$ cat src/rtl/tick_sched_pkg.sv
// Shared types and default widths for the tick scheduler block.
package tick_sched_pkg;

  localparam int DEF_W  = 6;
  localparam int DEF_RW = 8;

  typedef enum logic [1:0] {
    IDLE   = 2'd0,
    RUN    = 2'd1,
    PAUSED = 2'd2,
    DONE   = 2'd3
  } state_e;

endpackage

$ cat src/rtl/tick_scheduler_if.sv
// Control/status bundle between a tick_scheduler and whatever drives it.
interface tick_scheduler_if
  import tick_sched_pkg::*;
#(
  parameter int W  = DEF_W,
  parameter int RW = DEF_RW
) ();

  // start is a one-cycle request taken only in IDLE (period/reps sampled then);
  // stop and pause are levels; tick and done are one-cycle Moore pulses.
  logic          start;
  logic          stop;
  logic          pause;
  logic [W-1:0]  period;
  logic [RW-1:0] reps;
  logic          tick;
  logic          done;
  logic          busy;
  logic [W-1:0]  count;
  logic [RW-1:0] rep_cnt;
  state_e        state;

  modport master (
    output start, stop, pause, period, reps,
    input  tick, done, busy, count, rep_cnt, state
  );

  modport slave (
    input  start, stop, pause, period, reps,
    output tick, done, busy, count, rep_cnt, state
  );

endinterface

$ cat src/rtl/mod_m_tick.sv
// Modulo-P counter: counts 0..P-1 while enabled, flags the P-1 terminal value.
module mod_m_tick #(
  parameter int W = 6
) (
  input  logic         clk,
  input  logic         reset,
  input  logic         en_i,
  input  logic         clr_i,
  input  logic [W-1:0] period_i,
  output logic [W-1:0] count_o,
  output logic         max_tick_o
);

  logic [W-1:0] count_q, count_d;

  assign max_tick_o = (count_q == (period_i - W'(1)));
  assign count_o    = count_q;

  always_comb begin
    count_d = count_q;
    if (clr_i) begin
      count_d = '0;
    end else if (en_i) begin
      count_d = max_tick_o ? '0 : count_q + W'(1);
    end
  end

  always_ff @(posedge clk or negedge reset) begin
    if (!reset) begin
      count_q <= '0;
    end else begin
      count_q <= count_d;
    end
  end

endmodule

$ cat src/rtl/tick_scheduler.sv
// Periodic tick generator with repetition count, pause and abort control.
module tick_scheduler
  import tick_sched_pkg::*;
#(
  parameter int W  = DEF_W,
  parameter int RW = DEF_RW
) (
  input  logic            clk,
  input  logic            reset,
  tick_scheduler_if.slave bus
);

  state_e        state_q, state_d;
  logic [W-1:0]  period_q, period_d;
  logic [RW-1:0] reps_q, reps_d;
  logic [RW-1:0] rep_q, rep_d;
  logic [RW-1:0] rep_inc;
  logic          cnt_en, cnt_clr, max_tick;
  logic [W-1:0]  count_w;

  mod_m_tick #(.W(W)) u_cnt (
    .clk        (clk),
    .reset      (reset),
    .en_i       (cnt_en),
    .clr_i      (cnt_clr),
    .period_i   (period_q),
    .count_o    (count_w),
    .max_tick_o (max_tick)
  );

  assign rep_inc = rep_q + RW'(1);

  always_comb begin
    state_d  = state_q;
    period_d = period_q;
    reps_d   = reps_q;
    rep_d    = rep_q;
    cnt_en   = 1'b0;
    cnt_clr  = 1'b0;
    unique case (state_q)
      IDLE: begin
        if (bus.start && !bus.stop) begin
          state_d  = RUN;
          period_d = (bus.period == '0) ? W'(1) : bus.period;
          reps_d   = bus.reps;
          rep_d    = '0;
          cnt_clr  = 1'b1;
        end
      end
      RUN: begin
        if (bus.stop) begin
          state_d = IDLE;
          rep_d   = '0;
          cnt_clr = 1'b1;
        end else if (bus.pause) begin
          state_d = PAUSED;
        end else if (max_tick) begin
          rep_d = rep_inc;
          if ((reps_q != '0) && (rep_inc == reps_q)) begin
            state_d = DONE;
            cnt_clr = 1'b1;
          end else begin
            cnt_en = 1'b1;
          end
        end else begin
          cnt_en = 1'b1;
        end
      end
      PAUSED: begin
        if (bus.stop) begin
          state_d = IDLE;
          rep_d   = '0;
          cnt_clr = 1'b1;
        end else if (!bus.pause) begin
          // The resume edge counts as a run cycle, except at the terminal value,
          // which is held so the tick is decoded (and counted) back in RUN.
          state_d = RUN;
          cnt_en  = !max_tick;
        end
      end
      DONE: begin
        state_d = IDLE;
        if (bus.stop) begin
          rep_d   = '0;
          cnt_clr = 1'b1;
        end
      end
      default: state_d = IDLE;
    endcase
  end

  always_ff @(posedge clk or negedge reset) begin
    if (!reset) begin
      state_q  <= IDLE;
      period_q <= W'(1);
      reps_q   <= '0;
      rep_q    <= '0;
    end else begin
      state_q  <= state_d;
      period_q <= period_d;
      reps_q   <= reps_d;
      rep_q    <= rep_d;
    end
  end

  assign bus.tick    = (state_q == RUN) && max_tick;
  assign bus.done    = (state_q == DONE);
  assign bus.busy    = (state_q == RUN) || (state_q == PAUSED);
  assign bus.count   = count_w;
  assign bus.rep_cnt = rep_q;
  assign bus.state   = state_q;

endmodule

$ cat src/flat_wrapper.sv
// flat-port wrapper written by rule: the top's interface ports become plain ports
module tick_scheduler_flat import tick_sched_pkg::*;
#(
  parameter int W  = DEF_W,
  parameter int RW = DEF_RW
)
  (clk, reset, bus_start, bus_stop, bus_pause, bus_period, bus_reps, bus_tick, bus_done, bus_busy, bus_count, bus_rep_cnt, bus_state);
  tick_scheduler_if #(.W(W), .RW(RW)) bus_i ();
  input  logic clk;
  input  logic reset;
  input wire logic [$bits(bus_i.start)-1:0] bus_start;
  input wire logic [$bits(bus_i.stop)-1:0] bus_stop;
  input wire logic [$bits(bus_i.pause)-1:0] bus_pause;
  input wire logic [$bits(bus_i.period)-1:0] bus_period;
  input wire logic [$bits(bus_i.reps)-1:0] bus_reps;
  output wire logic [$bits(bus_i.tick)-1:0] bus_tick;
  output wire logic [$bits(bus_i.done)-1:0] bus_done;
  output wire logic [$bits(bus_i.busy)-1:0] bus_busy;
  output wire logic [$bits(bus_i.count)-1:0] bus_count;
  output wire logic [$bits(bus_i.rep_cnt)-1:0] bus_rep_cnt;
  output wire logic [$bits(bus_i.state)-1:0] bus_state;
  assign bus_i.start = bus_start;
  assign bus_i.stop = bus_stop;
  assign bus_i.pause = bus_pause;
  assign bus_i.period = bus_period;
  assign bus_i.reps = bus_reps;
  assign bus_tick = bus_i.tick;
  assign bus_done = bus_i.done;
  assign bus_busy = bus_i.busy;
  assign bus_count = bus_i.count;
  assign bus_rep_cnt = bus_i.rep_cnt;
  assign bus_state = bus_i.state;
  tick_scheduler #(.W(W), .RW(RW)) u_core (.clk(clk), .reset(reset), .bus(bus_i));
endmodule
$ cat config.mk
export PLATFORM = ihp-sg13g2
export DESIGN_NAME = tick_scheduler_flat
export DESIGN_NICKNAME = d
export VERILOG_FILES = /design/src/rtl/tick_sched_pkg.sv /design/src/rtl/tick_scheduler_if.sv /design/src/rtl/mod_m_tick.sv /design/src/rtl/tick_scheduler.sv /design/src/flat_wrapper.sv
export SDC_FILE = /design/constraint.sdc
export NUM_CORES = 1
export LEC_CHECK = 0
export BUFFER_PORTS_ARGS = -buffer_cell sg13g2_buf_4
export CORE_AREA = 20 20 88 125
export DETAILED_ROUTE_END_ITERATION = 12
export DIE_AREA = 0 0 108 145
export PLACE_DENSITY = 0.73
export SLEW_MARGIN = 5
export SYNTH_ARGS = -nofsm -noshare
export SYNTH_HDL_FRONTEND = slang
export SYNTH_SLANG_ARGS = --single-unit
$ cat constraint.sdc
create_clock -name clk -period 2.1 [get_ports clk]
set_input_delay 0.105 -clock clk [delete_from_list [all_inputs] [get_ports clk]]
set_output_delay 0.105 -clock clk [all_outputs]
set_load 0.005 [all_outputs]
# After elaboration in Yosys (flattened, before gate mapping)
# Cells that the tools add are included.
[totals]
word_cells = 66
regBits = 30
output_inout_bits = 19
inputBits = 19
[classes]
add_sub_neg = 3
eq_ne = 12
reduce_logical = 14
muxes = 32
[ops]
columns = ["op", "n"]
rows = [
  ["8-bit two-way mux", 5],
  ["6-bit two-way mux", 4],
  ["8-bit case mux with 3 select lines", 1],
  ["2-bit two-way mux", 7],
  ["1-bit two-way mux", 12],
  ["8-bit by 1-bit adder with 8-bit output, second input constant", 1],
  ["8-bit == test", 1],
  ["4-bit by 3-bit != test with 1-bit output, second input constant", 2],
  ["2-bit case mux with 4 select lines", 1],
  ["4-bit AND reduction", 2],
  ["8-bit nonzero test", 1],
  ["6-bit by 1-bit adder with 6-bit output, second input constant", 1],
  ["6-bit == test", 1],
  ["6-bit logical NOT", 1],
  ["3-bit != test, second input constant", 2],
  ["6-bit by 1-bit subtractor with 6-bit output, second input constant", 1],
  ["2-bit == test, second input constant", 2],
  ["2-bit by 1-bit != test with 1-bit output, second input constant", 2],
  ["1-bit logical AND", 3],
  ["3-bit by 2-bit != test with 1-bit output, second input constant", 1],
  ["1-bit case mux with 3 select lines", 1],
  ["2-bit by 1-bit == test with 1-bit output, second input constant", 1],
  ["1-bit logical NOT", 2],
  ["2-bit logical NOT", 1],
  ["5 further kinds", 5],
]

# Longest topological paths before layout
# Gate-level depths: netlist of the first run.
[logic_depth]
depth_word = 10
ltp_mapped = 9
ltp_nobuf = 7

# Modules after synthesis
# From an unflattened synthesis of the first run, not the netlist that was laid out.
[hier_totals]
hier_cells = 207
hier_area_um2 = 3349.3
[modules_own_cells]
columns = ["module", "n_inst", "cells_per_inst", "area_per_inst_um2", "seq_area_each_um2"]
rows = [
  ["tick_scheduler", 1, 141, 2467.5, 1175.7],
  ["mod_m_tick", 1, 66, 881.8, 293.9],
]

# Worst setup path before layout of the first run
# Ideal clock, no wire load.
[synth_path]
path_type = "reg-to-reg"
start = "register u_core.rep_q[0], in the netlist u_core.bus.rep_cnt[0]"
end = "register u_core.u_cnt.count_q[0], in the netlist u_core.u_cnt.count_o[0]"
arrival_ns = 1.351
required_time_ns = 1.972
path_buffers = 2
setup_ns = 0.128
synth_period_minus_slack_ns = 1.478
setup_slack_ns = 0.622
path_stages_with_launch = 10
path_cell_list = "dfrbpq_1 > buf_8 > and4_1 > buf_8 > and2_2 > nand3_1 > xnor2_1 > nor4_2 > mux2_2 > o21ai_1"
[synth_between]
elab_chain_len = 9
elab_cells_between_ends = 15
classes_between = "1 x add/sub; 1 x eq/ne; 11 x mux; 2 x reduce/logical"
[synth_rtl]
columns = ["element", "line", "text"]
rows = [
  ["from (decl)", "tick_scheduler.sv:16", "logic [RW-1:0] rep_q, rep_d;"],
  ["from (signal assigned)", "tick_scheduler.sv:102", "rep_q <= rep_d;"],
  ["8-bit by 1-bit adder with 8-bit output *", "tick_scheduler.sv:31", "assign rep_inc = rep_q + RW'(1);"],
  ["8-bit == test *", "tick_scheduler.sv:59", "if ((reps_q != '0) && (rep_inc == reps_q)) begin"],
  ["1-bit logical AND *", "tick_scheduler.sv:59", ""],
  ["1-bit two-way mux", "tick_scheduler.sv:59", ""],
  ["1-bit two-way mux", "tick_scheduler.sv:57", "end else if (max_tick) begin"],
  ["1-bit two-way mux", "tick_scheduler.sv:55", "end else if (bus.pause) begin"],
  ["1-bit two-way mux", "tick_scheduler.sv:51", "if (bus.stop) begin"],
  ["1-bit case mux with 3 select lines or 1-bit case mux with 2 select lines (tied branches)", "tick_scheduler.sv:40", "unique case (state_q)"],
  ["6-bit two-way mux or 2-bit nonzero test (tied branches)", "-", ""],
  ["to (signal assigned)", "mod_m_tick.sv:32", "count_q <= count_d;"],
  ["to (decl)", "mod_m_tick.sv:14", "logic [W-1:0] count_q, count_d;"],
]
# Mark *: on every way between the ends. The rest lies on a longest branch, timed or not.
# A chain may end at the register's enable or synchronous reset.

# Final worst setup path of the first run
[layout_path]
start = "register u_core.rep_q[2], in the netlist u_core.bus.rep_cnt[2]"
end = "register u_core.u_cnt.count_q[1], in the netlist u_core.u_cnt.count_o[1]"
# The elaborated chain is that of the path after synthesis.

==> results of run 1 <==
==> final cells by class <==
cell class,count,area [um^2]
Clock buffer,9,130.6
Clock inverter,2,10.89
Fill cell,384,2818
Inverter,8,43.55
Multi-Input combinational cell,169,1811
Sequential cell,30,1470
Timing Repair Buffer,49,624.2
==> worst max-delay path: cells and delay by family (launching register included) <==
kind / cells / cell delay (ns)
flops: 1 / 0.26
xor+xnor: 1 / 0.14
compound gates: 1 / 0.11
mux: 1 / 0.26
simple gates: 4 / 0.72
==> stage by stage <==
stage,area (um^2),hold slack [ns],power [mW],util
global placement,3948,0.2702,1.143,0.5716
global route,4090,0.04803,1.497,0.5921
detailed placement,3948,0.2848,1.147,0.5716
CTS,4090,0.04752,1.445,0.5921
finish,4090,0.05856,1.437,0.5921
floorplan,3424,0.2006,1.058,-
==> routing by layer <==
metal | vias up | wire length, um | GRT usage
Metal5 | - | 50 | 0
Metal4 | 4 | 193 | 0
Metal3 | 37 | 2392 | 0.07680
Metal2 | 714 | 3847 | 0.1804
Metal1 | 885 | - | -
==> state kept, by name, summed over array words and instances (netlist names) <==
name,count
u_core.reps_q,8
u_core.u_cnt.count_o,6
u_core.period_q,6
u_core.bus.rep_cnt,8
u_core.bus.state,2
==> layout by cell type (no fill, tap or decap), drive strengths merged <==
cell type	synthesis	final
nand3b	5	5
nand4	3	3
xor2	6	6
nor4	7	7
nand2b	8	8
a22oi	2	2
or2	7	7
a21oi	7	7
nand2	20	20
and4	2	2
a21o	3	3
a221oi	2	2
or3	1	1
mux2	15	15
dfrbpq	30	30
nor2	12	12
and2	4	4
nand3	7	7
nor3	7	7
and3	3	3
o21ai	31	31
inv	8	10
buf	7	58
xnor2	10	10
nor2b	7	7
==> path summary, 6_finish.rpt <==
kind | slack, ns | endpoint | cells after the start | from
worst max register to register | 0.48 | u_core.u_cnt.count_o[1] | 7 | u_core.bus.rep_cnt[2]
max in group asynchronous | 1.50 | u_core.period_q[3] | 3 | reset
min in group asynchronous | 0.07 | u_core.reps_q[3] | 1 | reset
worst min register to register | 0.33 | u_core.bus.rep_cnt[7] | 1 | u_core.bus.rep_cnt[7]
worst min-delay path | 0.06 | u_core.period_q[3] | 3 | bus_period[3]
worst max-delay path | 0.48 | u_core.u_cnt.count_o[1] | 7 | u_core.bus.rep_cnt[2]
==> cells by family (layout without fill, tap and decap cells) <==
kind of cell / count (synthesis) / in the layout
buf+inv: 15 / 68
mux: 15 / 15
simple gates: 93 / 93
flops: 30 / 30
xor+xnor: 16 / 16
compound gates: 45 / 45
==> power groups by stage <==
stage | combinational (mW) | sequential [mW] | clock (mW)
after floorplan | 0.157 | 0.901 | 0
after global placement | 0.222 | 0.920 | 0
after detailed placement | 0.225 | 0.921 | 0
after CTS | 0.226 | 0.913 | 0.305
after global routing | 0.248 | 0.920 | 0.330
final | 0.226 | 0.912 | 0.299
==> tab_implementation.tex, run 1 <==
\begin{tabular}{lr}
\hline
Metric & Value \\
\hline
\multicolumn{2}{l}{\textbf{Status}} \\
\quad Run status & finished, final reports clean \\
\multicolumn{2}{l}{\textbf{Route}} \\
\quad Total wirelength of the detailed-routed design & 6483 um \\
\quad Via count normalized by instance count & 6.142 \\
\quad Number of design-rule violations left by the first detailed-router iteration & 95 \\
\quad Count of antenna-violating nets left after detailed routing & 0 \\
\quad Residual DRC count & 0 \\
\quad Wire per inst & 24.28 um \\
\quad DRT Pass-1 Iters & 4 \\
\quad Vias & 1640 \\
\multicolumn{2}{l}{\textbf{Timing}} \\
\quad Tmin final & 1.619 ns \\
\quad Final setup violating endpoints & 0 \\
\quad Normalized max-slew margin & 0.8368 \\
\quad Tightest Pin Transition & 0.4093 ns \\
\quad Share of the cycle needed by the critical path after routing & 0.7710 \\
\quad Layout Skew & 0.005983 ns \\
\quad Final hold violation count & 0 \\
\quad Peak Freq & 617.6 MHz \\
\quad Max-fanout violation count & 0 \\
\quad Total negative setup slack & 0 ns \\
\quad Setup repair after global routing missed its margin & no \\
\quad Max-slew violation total from the final report & 0 \\
\quad Final worst-path setup slack & 0.4808 ns \\
\multicolumn{2}{l}{\textbf{Synthesis}} \\
\quad Average footprint of a synthesized cell & 16.00 um\^{}2 \\
\quad Post-synth top flop & dfrbpq\_1 \\
\quad Top-area cell type share of the netlist area & 0.4293 \\
\quad Compound-cell area share of the yosys netlist & 0.1266 \\
\quad Most instantiated library cell after synthesis & o21ai\_1 \\
\quad Number of distinct library cells after synthesis & 29 \\
\quad Synthesis-stage register bit count & 30 \\
\quad Top cells by area in the synthesized netlist & dfrbpq\_1 (43\%), o21ai\_1 (8.2\%), mux2\_1 (7.4\%) \\
\quad Share of synthesized cell area in and, or, nand and nor gates & 0.2544 \\
\quad Share of synthesized area spent on multiplexers & 0.08002 \\
\quad Number of nets in the synthesized netlist & 233 \\
\quad Leading area contributor after synthesis & dfrbpq\_1 \\
\quad Cell count after synthesis & 214 \\
\quad Ranking of synthesized cells by instance count & o21ai\_1 (31), dfrbpq\_1 (30), nand2\_1 (20) \\
\quad Post-synthesis cell area & 3424 um\^{}2 \\
\quad Sequential fraction of the synthesis area & 0.4293 \\
\quad Dominant combinational cell family by area after synthesis & simple AND/OR/NAND/NOR gates \\
\quad Xor and xnor fraction of the mapped netlist area & 0.06783 \\
\quad Synth Warn \# & 1 \\
\multicolumn{2}{l}{\textbf{Critical path}} \\
\quad Required time of the critical path & 2.19 ns \\
\quad Arrival time worst endpoint & 1.71 ns \\
\quad Critical path endpoint category & register \\
\quad Type of the worst setup path & reg2reg \\
\quad Slowest stage cell on the critical path & dfrbpq\_1 \\
\quad Kind of start point of the critical path & register \\
\quad Cells along the critical path & and4\_1 > and2\_2 > nand3\_1 > xnor2\_1 > nor4\_2 > mux2\_2 > o21ai\_1 \\
\quad Worst path max stage delay & 0.26 ns \\
\quad Critical-path maximum fanout & 7 \\
\multicolumn{2}{l}{\textbf{Clock tree}} \\
\quad Total number of clock tree sinks & 30 \\
\quad Master cell of the clock root buffer & buf\_4 \\
\quad Post-CTS setup-driven buffer insertion count & 0 \\
\quad TritonCTS clock tree & done \\
\quad Number of gates resized after cts & 0 \\
\quad Inserted Clock Buffers & 9 \\
\quad Maximum count of clock buffers along a single path & 2 \\
\quad CTS hold repair buffers & 0 \\
\quad Clock latency of the later-clocked register in the worst-skew pair & 0.23 ns \\
\quad Level count of the clock H-tree & 3 \\
\quad Clock transition time at the flip-flop clock pins of the worst setup and hold paths & 0.04 ns \\
\multicolumn{2}{l}{\textbf{Floorplan}} \\
\quad Overall die area & 15660 um\^{}2 \\
\quad Std cell rows & 27 \\
\quad I/O pins & 38 \\
\quad Tap Count & 0 \\
\quad Height of the die & 145 um \\
\quad DIE WIDTH & 108 um \\
\quad Starting Density & 0.4957 \\
\quad Floorplan core area & 6907 um\^{}2 \\
\multicolumn{2}{l}{\textbf{Power}} \\
\quad Switching share of power & 0.2073 \\
\quad Logic gate share of total power & 0.157 \\
\quad Reg power frac & 0.635 \\
\quad Internal Dissipation & 1.139 mW \\
\quad Relative contribution of the clock network to total power & 0.208 \\
\quad Total power density per cell area & 351.3 nW/um\^{}2 \\
\quad Worst IR drop on VDD & 3.436 mV \\
\quad Leak pwr & 195.4 nW \\
\quad Net switching power figure & 0.2977 mW \\
\multicolumn{2}{l}{\textbf{Place}} \\
\quad Pre-CTS WS & 0.4963 ns \\
\quad Placed Cells incl. Taps & 256 \\
\quad Routability congestion estimate & 0.5129 \\
\quad Detailed Place HPWL & 5135 um \\
\quad I/O Buffers & 37 \\
\multicolumn{2}{l}{\textbf{Global routing}} \\
\quad Number of global-route vias before repair & 1588 \\
\quad Wire length of the first global-routing pass & 10200 um \\
\quad GR Util All Layers & 0.06053 \\
\quad Remaining global-route overflow & 0 \\
\quad Largest net degree at the start of global routing & 9 \\
\quad Antenna violations before repair & 0 \\
\multicolumn{2}{l}{\textbf{Final layout}} \\
\quad Growth of design area from synthesis to finish & 19.45\% \\
\quad Share of post-route cells with drive strength above 1 & 0.1873 \\
\quad Antenna cells & 0 \\
\quad Post-layout instance count excluding filler cells & 267 \\
\quad Fin nets & 286 \\
\multicolumn{2}{l}{\textbf{Min path}} \\
\quad HP Class & in2reg \\
\multicolumn{2}{l}{\textbf{Flow run}} \\
\quad Number of maximum-capacitance violations & 0 \\
\hline
\end{tabular}
Note: power is estimated with default switching activity, not from simulation.
==> run 2, diff against run 1 <==
--- a/config.mk
+++ b/config.mk
@@ -9,7 +9,7 @@
 export CORE_AREA = 20 20 88 125
 export DETAILED_ROUTE_END_ITERATION = 12
 export DIE_AREA = 0 0 108 145
-export PLACE_DENSITY = 0.73
+export PLACE_DENSITY = 0.76
 export SLEW_MARGIN = 5
 export SYNTH_ARGS = -nofsm -noshare
 export SYNTH_HDL_FRONTEND = slang
==> constraint.sdc (replaced) <==
create_clock -name clk -period 1.4 [get_ports clk]
set_input_delay 0.07 -clock clk [delete_from_list [all_inputs] [get_ports clk]]
set_output_delay 0.07 -clock clk [all_outputs]
set_load 0.005 [all_outputs]
==> run 2 against run 1 <==
  * The run now ends with negative setup slack unresolved
  * Clock power increased by 60%
  * Fmax is 12% higher
  * Cell area increased by 8.9%
==> tab_implementation.tex, run 2 (same netlist as run 1, synthesis figures left out) <==
\begin{tabular}{lr}
\hline
Metric & Value \\
\hline
\multicolumn{2}{l}{\textbf{Timing}} \\
\quad Final hold violation count & 0 (unchanged) \\
\quad Max-fanout violation count & 0 (unchanged) \\
\quad Final worst-path setup slack & -0.04581 ns (was 0.4808 ns) \\
\quad Normalized max-slew margin & 0.8515 (was 0.8368) \\
\quad Final setup violating endpoints & 6 (was 0) \\
\quad Share of the cycle needed by the critical path after routing & 1.033 (was 0.7710) \\
\quad Tmin final & 1.446 ns (was 1.619 ns) \\
\quad Layout Skew & 0.005796 ns (was 0.005983 ns) \\
\quad Max-slew violation total from the final report & 0 (unchanged) \\
\quad Tightest Pin Transition & 0.3725 ns (was 0.4093 ns) \\
\quad Peak Freq & 691.7 MHz (was 617.6 MHz) \\
\quad Setup repair after global routing missed its margin & yes (was no) \\
\quad Total negative setup slack & -0.1941 ns (was 0 ns) \\
\quad Worst-case hold slack & 0.03871 ns (was 0.05856 ns) \\
\multicolumn{2}{l}{\textbf{Min path}} \\
\quad Worst Hold Path Cells & 2 (was 3) \\
\quad HP Class & in2reg (unchanged) \\
\quad Hold EP & u\_core.reps\_q[2] (was u\_core.period\_q[3]) \\
\quad Hold Path Origin & bus\_reps[2] (was bus\_period[3]) \\
\multicolumn{2}{l}{\textbf{Critical path}} \\
\quad Type of the worst setup path & reg2reg (unchanged) \\
\quad Worst R2R Path Depth & 8 (was 7) \\
\quad Required time of the critical path & 1.49 ns (was 2.19 ns) \\
\quad Arrival time worst endpoint & 1.53 ns (was 1.71 ns) \\
\quad Critical-path maximum fanout & 6 (was 7) \\
\quad Worst reg-to-reg setup slack & -0.05 ns (was 0.48 ns) \\
\quad Critical R2R Launch & u\_core.bus.rep\_cnt[2] (unchanged) \\
\quad Critical path endpoint category & register (unchanged) \\
\quad Kind of start point of the critical path & register (unchanged) \\
\quad Worst R2R End & u\_core.u\_cnt.count\_o[2] (was u\_core.u\_cnt.count\_o[1]) \\
\multicolumn{2}{l}{\textbf{Floorplan}} \\
\quad Std cell rows & 27 (unchanged) \\
\quad DIE WIDTH & 108 um (unchanged) \\
\quad I/O pins & 38 (unchanged) \\
\quad Height of the die & 145 um (unchanged) \\
\quad Tap Count & 0 (unchanged) \\
\quad Starting Density & 0.4957 (unchanged) \\
\quad Overall die area & 15660 um\^{}2 (unchanged) \\
\quad Floorplan core area & 6907 um\^{}2 (unchanged) \\
\multicolumn{2}{l}{\textbf{Clock tree}} \\
\quad Level count of the clock H-tree & 3 (unchanged) \\
\quad Maximum count of clock buffers along a single path & 2 (unchanged) \\
\quad Clock transition time at the flip-flop clock pins of the worst setup and hold paths & 0.04 ns (about the same) \\
\quad Inserted Clock Buffers & 9 (unchanged) \\
\quad Master cell of the clock root buffer & buf\_4 (unchanged) \\
\quad Clock latency of the later-clocked register in the worst-skew pair & 0.22 ns (was 0.23 ns) \\
\quad TritonCTS clock tree & done (unchanged) \\
\quad Total number of clock tree sinks & 30 (unchanged) \\
\multicolumn{2}{l}{\textbf{Power}} \\
\quad Net switching power figure & 0.4638 mW (was 0.2977 mW) \\
\quad Worst IR drop on VDD & 4.244 mV (was 3.436 mV) \\
\quad Relative contribution of the clock network to total power & 0.214 (was 0.208) \\
\quad Switching share of power & 0.2076 (was 0.2073) \\
\quad Sum of internal, switching and leakage power & 2.234 mW (was 1.437 mW) \\
\quad Reg power frac & 0.611 (was 0.635) \\
\quad Logic gate share of total power & 0.175 (was 0.157) \\
\quad Total power density per cell area & 501.5 nW/um\^{}2 (was 351.3 nW/um\^{}2) \\
\quad Leak pwr & 177.4 nW (was 195.4 nW) \\
\quad Internal Dissipation & 1.770 mW (was 1.139 mW) \\
\multicolumn{2}{l}{\textbf{Status}} \\
\quad Failing checks & negative setup slack \\
\quad Run status & finished with violations (was finished, final reports clean) \\
\multicolumn{2}{l}{\textbf{Place}} \\
\quad Routability congestion estimate & 0.5055 (was 0.5129) \\
\quad Placed Cells incl. Taps & 281 (was 256) \\
\quad Detailed Place HPWL & 5373 um (was 5135 um) \\
\quad Pre-CTS WS & -0.03622 ns (was 0.4963 ns) \\
\quad Standard cell area after detailed placement & 4142 um\^{}2 (was 3948 um\^{}2) \\
\quad I/O Buffers & 37 (unchanged) \\
\multicolumn{2}{l}{\textbf{Final layout}} \\
\quad Share of post-route cells with drive strength above 1 & 0.2248 (was 0.1873) \\
\quad Fillers & 375 (was 384) \\
\quad Antenna cells & 0 (unchanged) \\
\quad Final standard cell utilization of the core & 0.6449 (was 0.5921) \\
\quad Growth of design area from synthesis to finish & 30.10\% (was 19.45\%) \\
\quad Fin nets & 322 (was 286) \\
\quad Most frequent cells in the layout & buf\_4 (46), buf\_1 (45), o21ai\_1 (31), dfrbpq\_1 (23), nand2\_1 (20) (was buf\_4 (46), o21ai\_1 (31), dfrbpq\_1 (30), nand2\_1 (20), mux2\_1 (14)) \\
\quad Post-layout instance count excluding filler cells & 307 (was 267) \\
\quad Most common cell after layout, fill and taps aside & buf\_4 (unchanged) \\
\quad Post-route design area & 4454 um\^{}2 (was 4090 um\^{}2) \\
\multicolumn{2}{l}{\textbf{Flow run}} \\
\quad Number of maximum-capacitance violations & 0 (unchanged) \\
\multicolumn{2}{l}{\textbf{Route}} \\
\quad Vias & 1743 (was 1640) \\
\quad DRT Pass-1 Iters & 4 (unchanged) \\
\quad Count of antenna-violating nets left after detailed routing & 0 (unchanged) \\
\quad Total wirelength of the detailed-routed design & 6873 um (was 6483 um) \\
\quad Residual DRC count & 0 (unchanged) \\
\quad Wire per inst & 22.39 um (was 24.28 um) \\
\quad Via count normalized by instance count & 5.678 (was 6.142) \\
\quad Number of design-rule violations left by the first detailed-router iteration & 106 (was 95) \\
\multicolumn{2}{l}{\textbf{Global routing}} \\
\quad Number of global-route vias before repair & 1668 (was 1588) \\
\quad Wire length of the first global-routing pass & 10520 um (was 10200 um) \\
\quad GR Util All Layers & 0.06138 (was 0.06053) \\
\quad Remaining global-route overflow & 0 (unchanged) \\
\quad Antenna violations before repair & 0 (unchanged) \\
\quad Largest net degree at the start of global routing & 9 (unchanged) \\
\hline
\end{tabular}
## run 2: cell count changes in the layout (fill, tap and decap cells not counted), sizes merged
cell and delta:
buf +39, dlygate4sd3 +1
## run 2: worst max path at each step
stage                                  from                 endpoint  slack [ns]
finish                u_core.bus.rep_cnt[2]  u_core.u_cnt.count_o[2]       -0.05
global route          u_core.bus.rep_cnt[3]  u_core.u_cnt.count_o[5]       -0.12
CTS                   u_core.bus.rep_cnt[2]  u_core.u_cnt.count_o[5]       -0.03
detailed placement    u_core.bus.rep_cnt[0]  u_core.u_cnt.count_o[2]       -0.04
global placement    u_core.u_cnt.count_o[5]    u_core.bus.rep_cnt[7]        0.01
floorplan             u_core.bus.rep_cnt[1]  u_core.u_cnt.count_o[0]       -0.06
## run 2: final cells by class
| type | instances | area, um^2 | share of cell area |
|---|---|---|---|
| Multi-Input combinational cell | 169 | 1853 | 0.4159 |
| Sequential cell | 30 | 1482 | 0.3328 |
| Timing Repair Buffer | 85 | 905.4 | 0.2033 |
| Clock buffer | 13 | 159.7 | 0.03585 |
| Inverter | 8 | 43.55 | 0.009776 |
| Clock inverter | 2 | 10.89 | 0.002444 |
## run 2: power by group through the flow
stage | sequential [mW] | combinational, mW | clock [mW]
floorplan | 1.35 | 0.236 | 0
global placement | 1.37 | 0.358 | 0
detailed placement | 1.37 | 0.365 | 0
CTS | 1.36 | 0.373 | 0.489
global route | 1.38 | 0.422 | 0.538
finish | 1.37 | 0.390 | 0.478
## run 2: routing by layer
layer	part of all wire	vias to the layer above	GRT usage	wire length, um
Metal5	0	-	0	0
Metal4	0.030	0	0	207
Metal3	0.37	36	0.08083	2521
Metal2	0.60	749	0.1788	4144
Metal1	-	958	-	-
## run 2: critical path, cell delays in order (launching register included)
cell and delay (ns):
dfrbpq_2 0.20, and4_1 0.18, buf_2 0.11, nand2_1 0.07
a22oi_1 0.10, o21ai_1 0.09, nor4_2 0.20, mux2_2 0.26
o21ai_1 0.11
## run 2: timing repair
action | CTS | global route
pin swaps | 5 | 8
endpoints found under the hold margin | 1 | 0
setup buffers | 8 | 2
hold buffers | 1 | 0
gates cloned | 0 | 0
endpoints found under the setup margin | 10 | 16
resized for setup | 0 | 11
==> run 3, diff against run 2 <==
--- a/config.mk
+++ b/config.mk
@@ -10,6 +10,7 @@
 export DETAILED_ROUTE_END_ITERATION = 12
 export DIE_AREA = 0 0 108 145
 export PLACE_DENSITY = 0.76
+export SKIP_CTS_REPAIR_TIMING = 1
 export SLEW_MARGIN = 5
 export SYNTH_ARGS = -nofsm -noshare
 export SYNTH_HDL_FRONTEND = slang
==> run 3 against run 2 <==
  * Cell area is 1.5% lower
  * Wire length is 2.9% lower
  * Register-to-register slack is essentially flat
  * Setup slack worse by 0.0084 ns
  * Sequential power is essentially flat
  * The flow still finishes with violations (negative setup slack)
  * Clock skew is essentially flat
  * Sequential share of layout area is 0.50 points higher
  * Cell count is 2.6% lower
==> tab_implementation.tex, run 3 (same netlist as run 1, synthesis figures left out) <==
\begin{tabular}{lr}
\hline
Metric & Value \\
\hline
\multicolumn{2}{l}{\textbf{Clock tree}} \\
\quad Maximum count of clock buffers along a single path & 2 (unchanged) \\
\quad Inserted Clock Buffers & 9 (unchanged) \\
\quad Level count of the clock H-tree & 3 (unchanged) \\
\quad Clock latency of the later-clocked register in the worst-skew pair & 0.22 ns (about the same) \\
\quad Clock transition time at the flip-flop clock pins of the worst setup and hold paths & 0.04 ns (about the same) \\
\quad Total number of clock tree sinks & 30 (unchanged) \\
\quad Master cell of the clock root buffer & buf\_4 (unchanged) \\
\quad TritonCTS clock tree & done (unchanged) \\
\multicolumn{2}{l}{\textbf{Critical path}} \\
\quad Combined buffer and inverter count along the critical path & 1 (unchanged) \\
\quad Slowest stage cell on the critical path & mux2\_2 (unchanged) \\
\quad Type of the worst setup path & reg2reg (unchanged) \\
\quad Arrival time worst endpoint & 1.54 ns (was 1.53 ns) \\
\quad Worst reg-to-reg setup slack & -0.05 ns (about the same) \\
\quad Cells along the critical path & buf\_1 > xnor2\_1 > and3\_1 > o21ai\_1 > a21o\_1 > nor4\_2 > mux2\_2 > o21ai\_1 (was and4\_1 > buf\_2 > nand2\_1 > a22oi\_1 > o21ai\_1 > nor4\_2 > mux2\_2 > o21ai\_1) \\
\quad Critical R2R Launch & u\_core.bus.rep\_cnt[2] (unchanged) \\
\quad Top cell family by delay on the critical path & simple AND/OR/NAND/NOR gates (unchanged) \\
\quad Critical-path maximum fanout & 6 (unchanged) \\
\quad Critical path endpoint category & register (unchanged) \\
\quad Most frequent CP cell & o21ai\_1 (unchanged) \\
\quad Setup crit start & u\_core.bus.rep\_cnt[2] (unchanged) \\
\quad Required time of the critical path & 1.49 ns (about the same) \\
\quad Worst path max stage delay & 0.26 ns (about the same) \\
\quad Kind of start point of the critical path & register (unchanged) \\
\multicolumn{2}{l}{\textbf{Final layout}} \\
\quad Final standard cell utilization of the core & 0.6354 (was 0.6449) \\
\quad Fin nets & 314 (was 322) \\
\quad Post-layout instance count excluding filler cells & 299 (was 307) \\
\quad Fillers & 374 (was 375) \\
\quad Most common cell after layout, fill and taps aside & buf\_4 (unchanged) \\
\quad Share of post-route cells with drive strength above 1 & 0.2274 (was 0.2248) \\
\quad Footprint of the multi-input gates & 1851 um\^{}2 (was 1853 um\^{}2) \\
\quad Combined flip-flop and latch cell area & 1482 um\^{}2 (unchanged) \\
\quad Growth of design area from synthesis to finish & 28.19\% (was 30.10\%) \\
\quad Most frequent cells in the layout & buf\_4 (47), buf\_1 (39), o21ai\_1 (31), dfrbpq\_1 (23), nand2\_1 (20) (was buf\_4 (46), buf\_1 (45), o21ai\_1 (31), dfrbpq\_1 (23), nand2\_1 (20)) \\
\quad Antenna cells & 0 (unchanged) \\
\multicolumn{2}{l}{\textbf{Floorplan}} \\
\quad Tap Count & 0 (unchanged) \\
\quad Floorplan core area & 6907 um\^{}2 (unchanged) \\
\quad I/O pins & 38 (unchanged) \\
\quad Height of the die & 145 um (unchanged) \\
\quad Overall die area & 15660 um\^{}2 (unchanged) \\
\quad DIE WIDTH & 108 um (unchanged) \\
\quad Std cell rows & 27 (unchanged) \\
\quad Starting Density & 0.4957 (unchanged) \\
\multicolumn{2}{l}{\textbf{Power}} \\
\quad Total power density per cell area & 506.4 nW/um\^{}2 (was 501.5 nW/um\^{}2) \\
\quad Worst IR drop on VDD & 4.260 mV (was 4.244 mV) \\
\quad Leak pwr & 181.5 nW (was 177.4 nW) \\
\quad Sum of internal, switching and leakage power & 2.223 mW (was 2.234 mW) \\
\multicolumn{2}{l}{\textbf{Route}} \\
\quad Vias & 1699 (was 1743) \\
\quad Wire per inst & 22.31 um (was 22.39 um) \\
\quad Routed wl Metal3 & 2495 um (was 2521 um) \\
\quad Count of antenna-violating nets left after detailed routing & 0 (unchanged) \\
\quad Residual DRC count & 0 (unchanged) \\
\quad Metal2 routed wirelength after detailed routing & 4012 um (was 4144 um) \\
\quad Total wirelength of the detailed-routed design & 6671 um (was 6873 um) \\
\quad Via count normalized by instance count & 5.682 (was 5.678) \\
\quad DRT Pass-1 Iters & 4 (unchanged) \\
\quad Metal4 wire len & 163 um (was 207 um) \\
\quad Number of design-rule violations left by the first detailed-router iteration & 84 (was 106) \\
\multicolumn{2}{l}{\textbf{Status}} \\
\quad Run status & finished with violations (unchanged) \\
\quad Failing checks & negative setup slack (unchanged) \\
\multicolumn{2}{l}{\textbf{Timing}} \\
\quad Share of the cycle needed by the critical path after routing & 1.039 (was 1.033) \\
\quad Normalized max-slew margin & 0.8587 (was 0.8515) \\
\quad Tmin final & 1.454 ns (was 1.446 ns) \\
\quad Final hold violation count & 0 (unchanged) \\
\quad Max-fanout violation count & 0 (unchanged) \\
\quad Peak Freq & 687.7 MHz (was 691.7 MHz) \\
\quad Final worst-path setup slack & -0.05417 ns (was -0.04581 ns) \\
\quad Tightest Pin Transition & 0.3543 ns (was 0.3725 ns) \\
\quad Total negative setup slack & -0.2362 ns (was -0.1941 ns) \\
\quad Final setup violating endpoints & 6 (unchanged) \\
\quad Max-slew violation total from the final report & 0 (unchanged) \\
\quad Setup repair after global routing missed its margin & yes (unchanged) \\
\quad Layout Skew & 0.005864 ns (was 0.005796 ns) \\
\multicolumn{2}{l}{\textbf{Global routing}} \\
\quad Number of global-route vias before repair & 1658 (was 1668) \\
\quad GR Util All Layers & 0.06079 (was 0.06138) \\
\quad Remaining global-route overflow & 0 (unchanged) \\
\quad Routing usage on Metal3 & 0.08128 (was 0.08083) \\
\quad Metal2 global-route usage & 0.1755 (was 0.1788) \\
\quad Antenna violations before repair & 0 (unchanged) \\
\quad Busiest layer in global routing & Metal2 (unchanged) \\
\quad Largest net degree at the start of global routing & 9 (unchanged) \\
\quad Wire length of the first global-routing pass & 10380 um (was 10520 um) \\
\quad Metal4 track demand over resource in global routing & 0 (unchanged) \\
\multicolumn{2}{l}{\textbf{Place}} \\
\quad Placed Cells incl. Taps & 281 (unchanged) \\
\quad I/O Buffers & 37 (unchanged) \\
\quad Pre-CTS WS & -0.03622 ns (unchanged) \\
\quad Detailed Place HPWL & 5373 um (unchanged) \\
\quad Routability congestion estimate & 0.5055 (unchanged) \\
\multicolumn{2}{l}{\textbf{Min path}} \\
\quad Hold Path Origin & bus\_period[3] (was bus\_reps[2]) \\
\quad HP Class & in2reg (unchanged) \\
\multicolumn{2}{l}{\textbf{Flow run}} \\
\quad Number of maximum-capacitance violations & 0 (unchanged) \\
\hline
\end{tabular}
-- run 3: worst register-to-register path, delay by kind of cell, from the launching register on --
kind                      cells  stage delay (ns)
AOI/OAI and AO/OA             3             0.30
and+or+nand+nor               2             0.33
buffers and inverters         1             0.08
DFF                           1             0.21
muxes                         1             0.26
xor gates and xnor gates      1             0.14
-- run 3: through the flow --
step,hold WS (ns),instance area (um^2)
6_report,0.008548,4389
5_1_grt,0.0009029,4389
4_1_cts,-0.001314,4313
3_5_place_dp,0.2359,4142
3_3_place_gp,0.2340,4142
2_1_floorplan,0.1656,3429
-- run 3: final timing paths --
path	depth (start not counted)	endpoint
worst max-delay path	8	u_core.u_cnt.count_o[5]
worst min-delay path	3	u_core.period_q[3]
worst max register to register	8	u_core.u_cnt.count_o[5]
worst min register to register	1	u_core.bus.rep_cnt[7]
max in group asynchronous	2	u_core.u_cnt.count_o[0]
min in group asynchronous	1	u_core.bus.rep_cnt[2]
-- run 3: per-layer routing --
metal | up-vias | share of wire
Metal1 | 942 | -
Metal2 | 728 | 0.60
Metal4 | 0 | 0.024
Metal3 | 29 | 0.37
Metal5 | - | 0
-- run 3: layout make-up --
class / count / area share
Clock buffer: 13 / 0.03638
Inverter: 8 / 0.009921
Timing Repair Buffer: 77 / 0.1918
Clock inverter: 2 / 0.002480
Sequential cell: 30 / 0.3377
Multi-Input combinational cell: 169 / 0.4217
-- run 3: power by group --
| part | internal (mW) | switching, mW |
|---|---|---|
| Clock | 0.271 | 0.209 |
| Combinational | 0.205 | 0.173 |
| Sequential | 1.29 | 0.0788 |
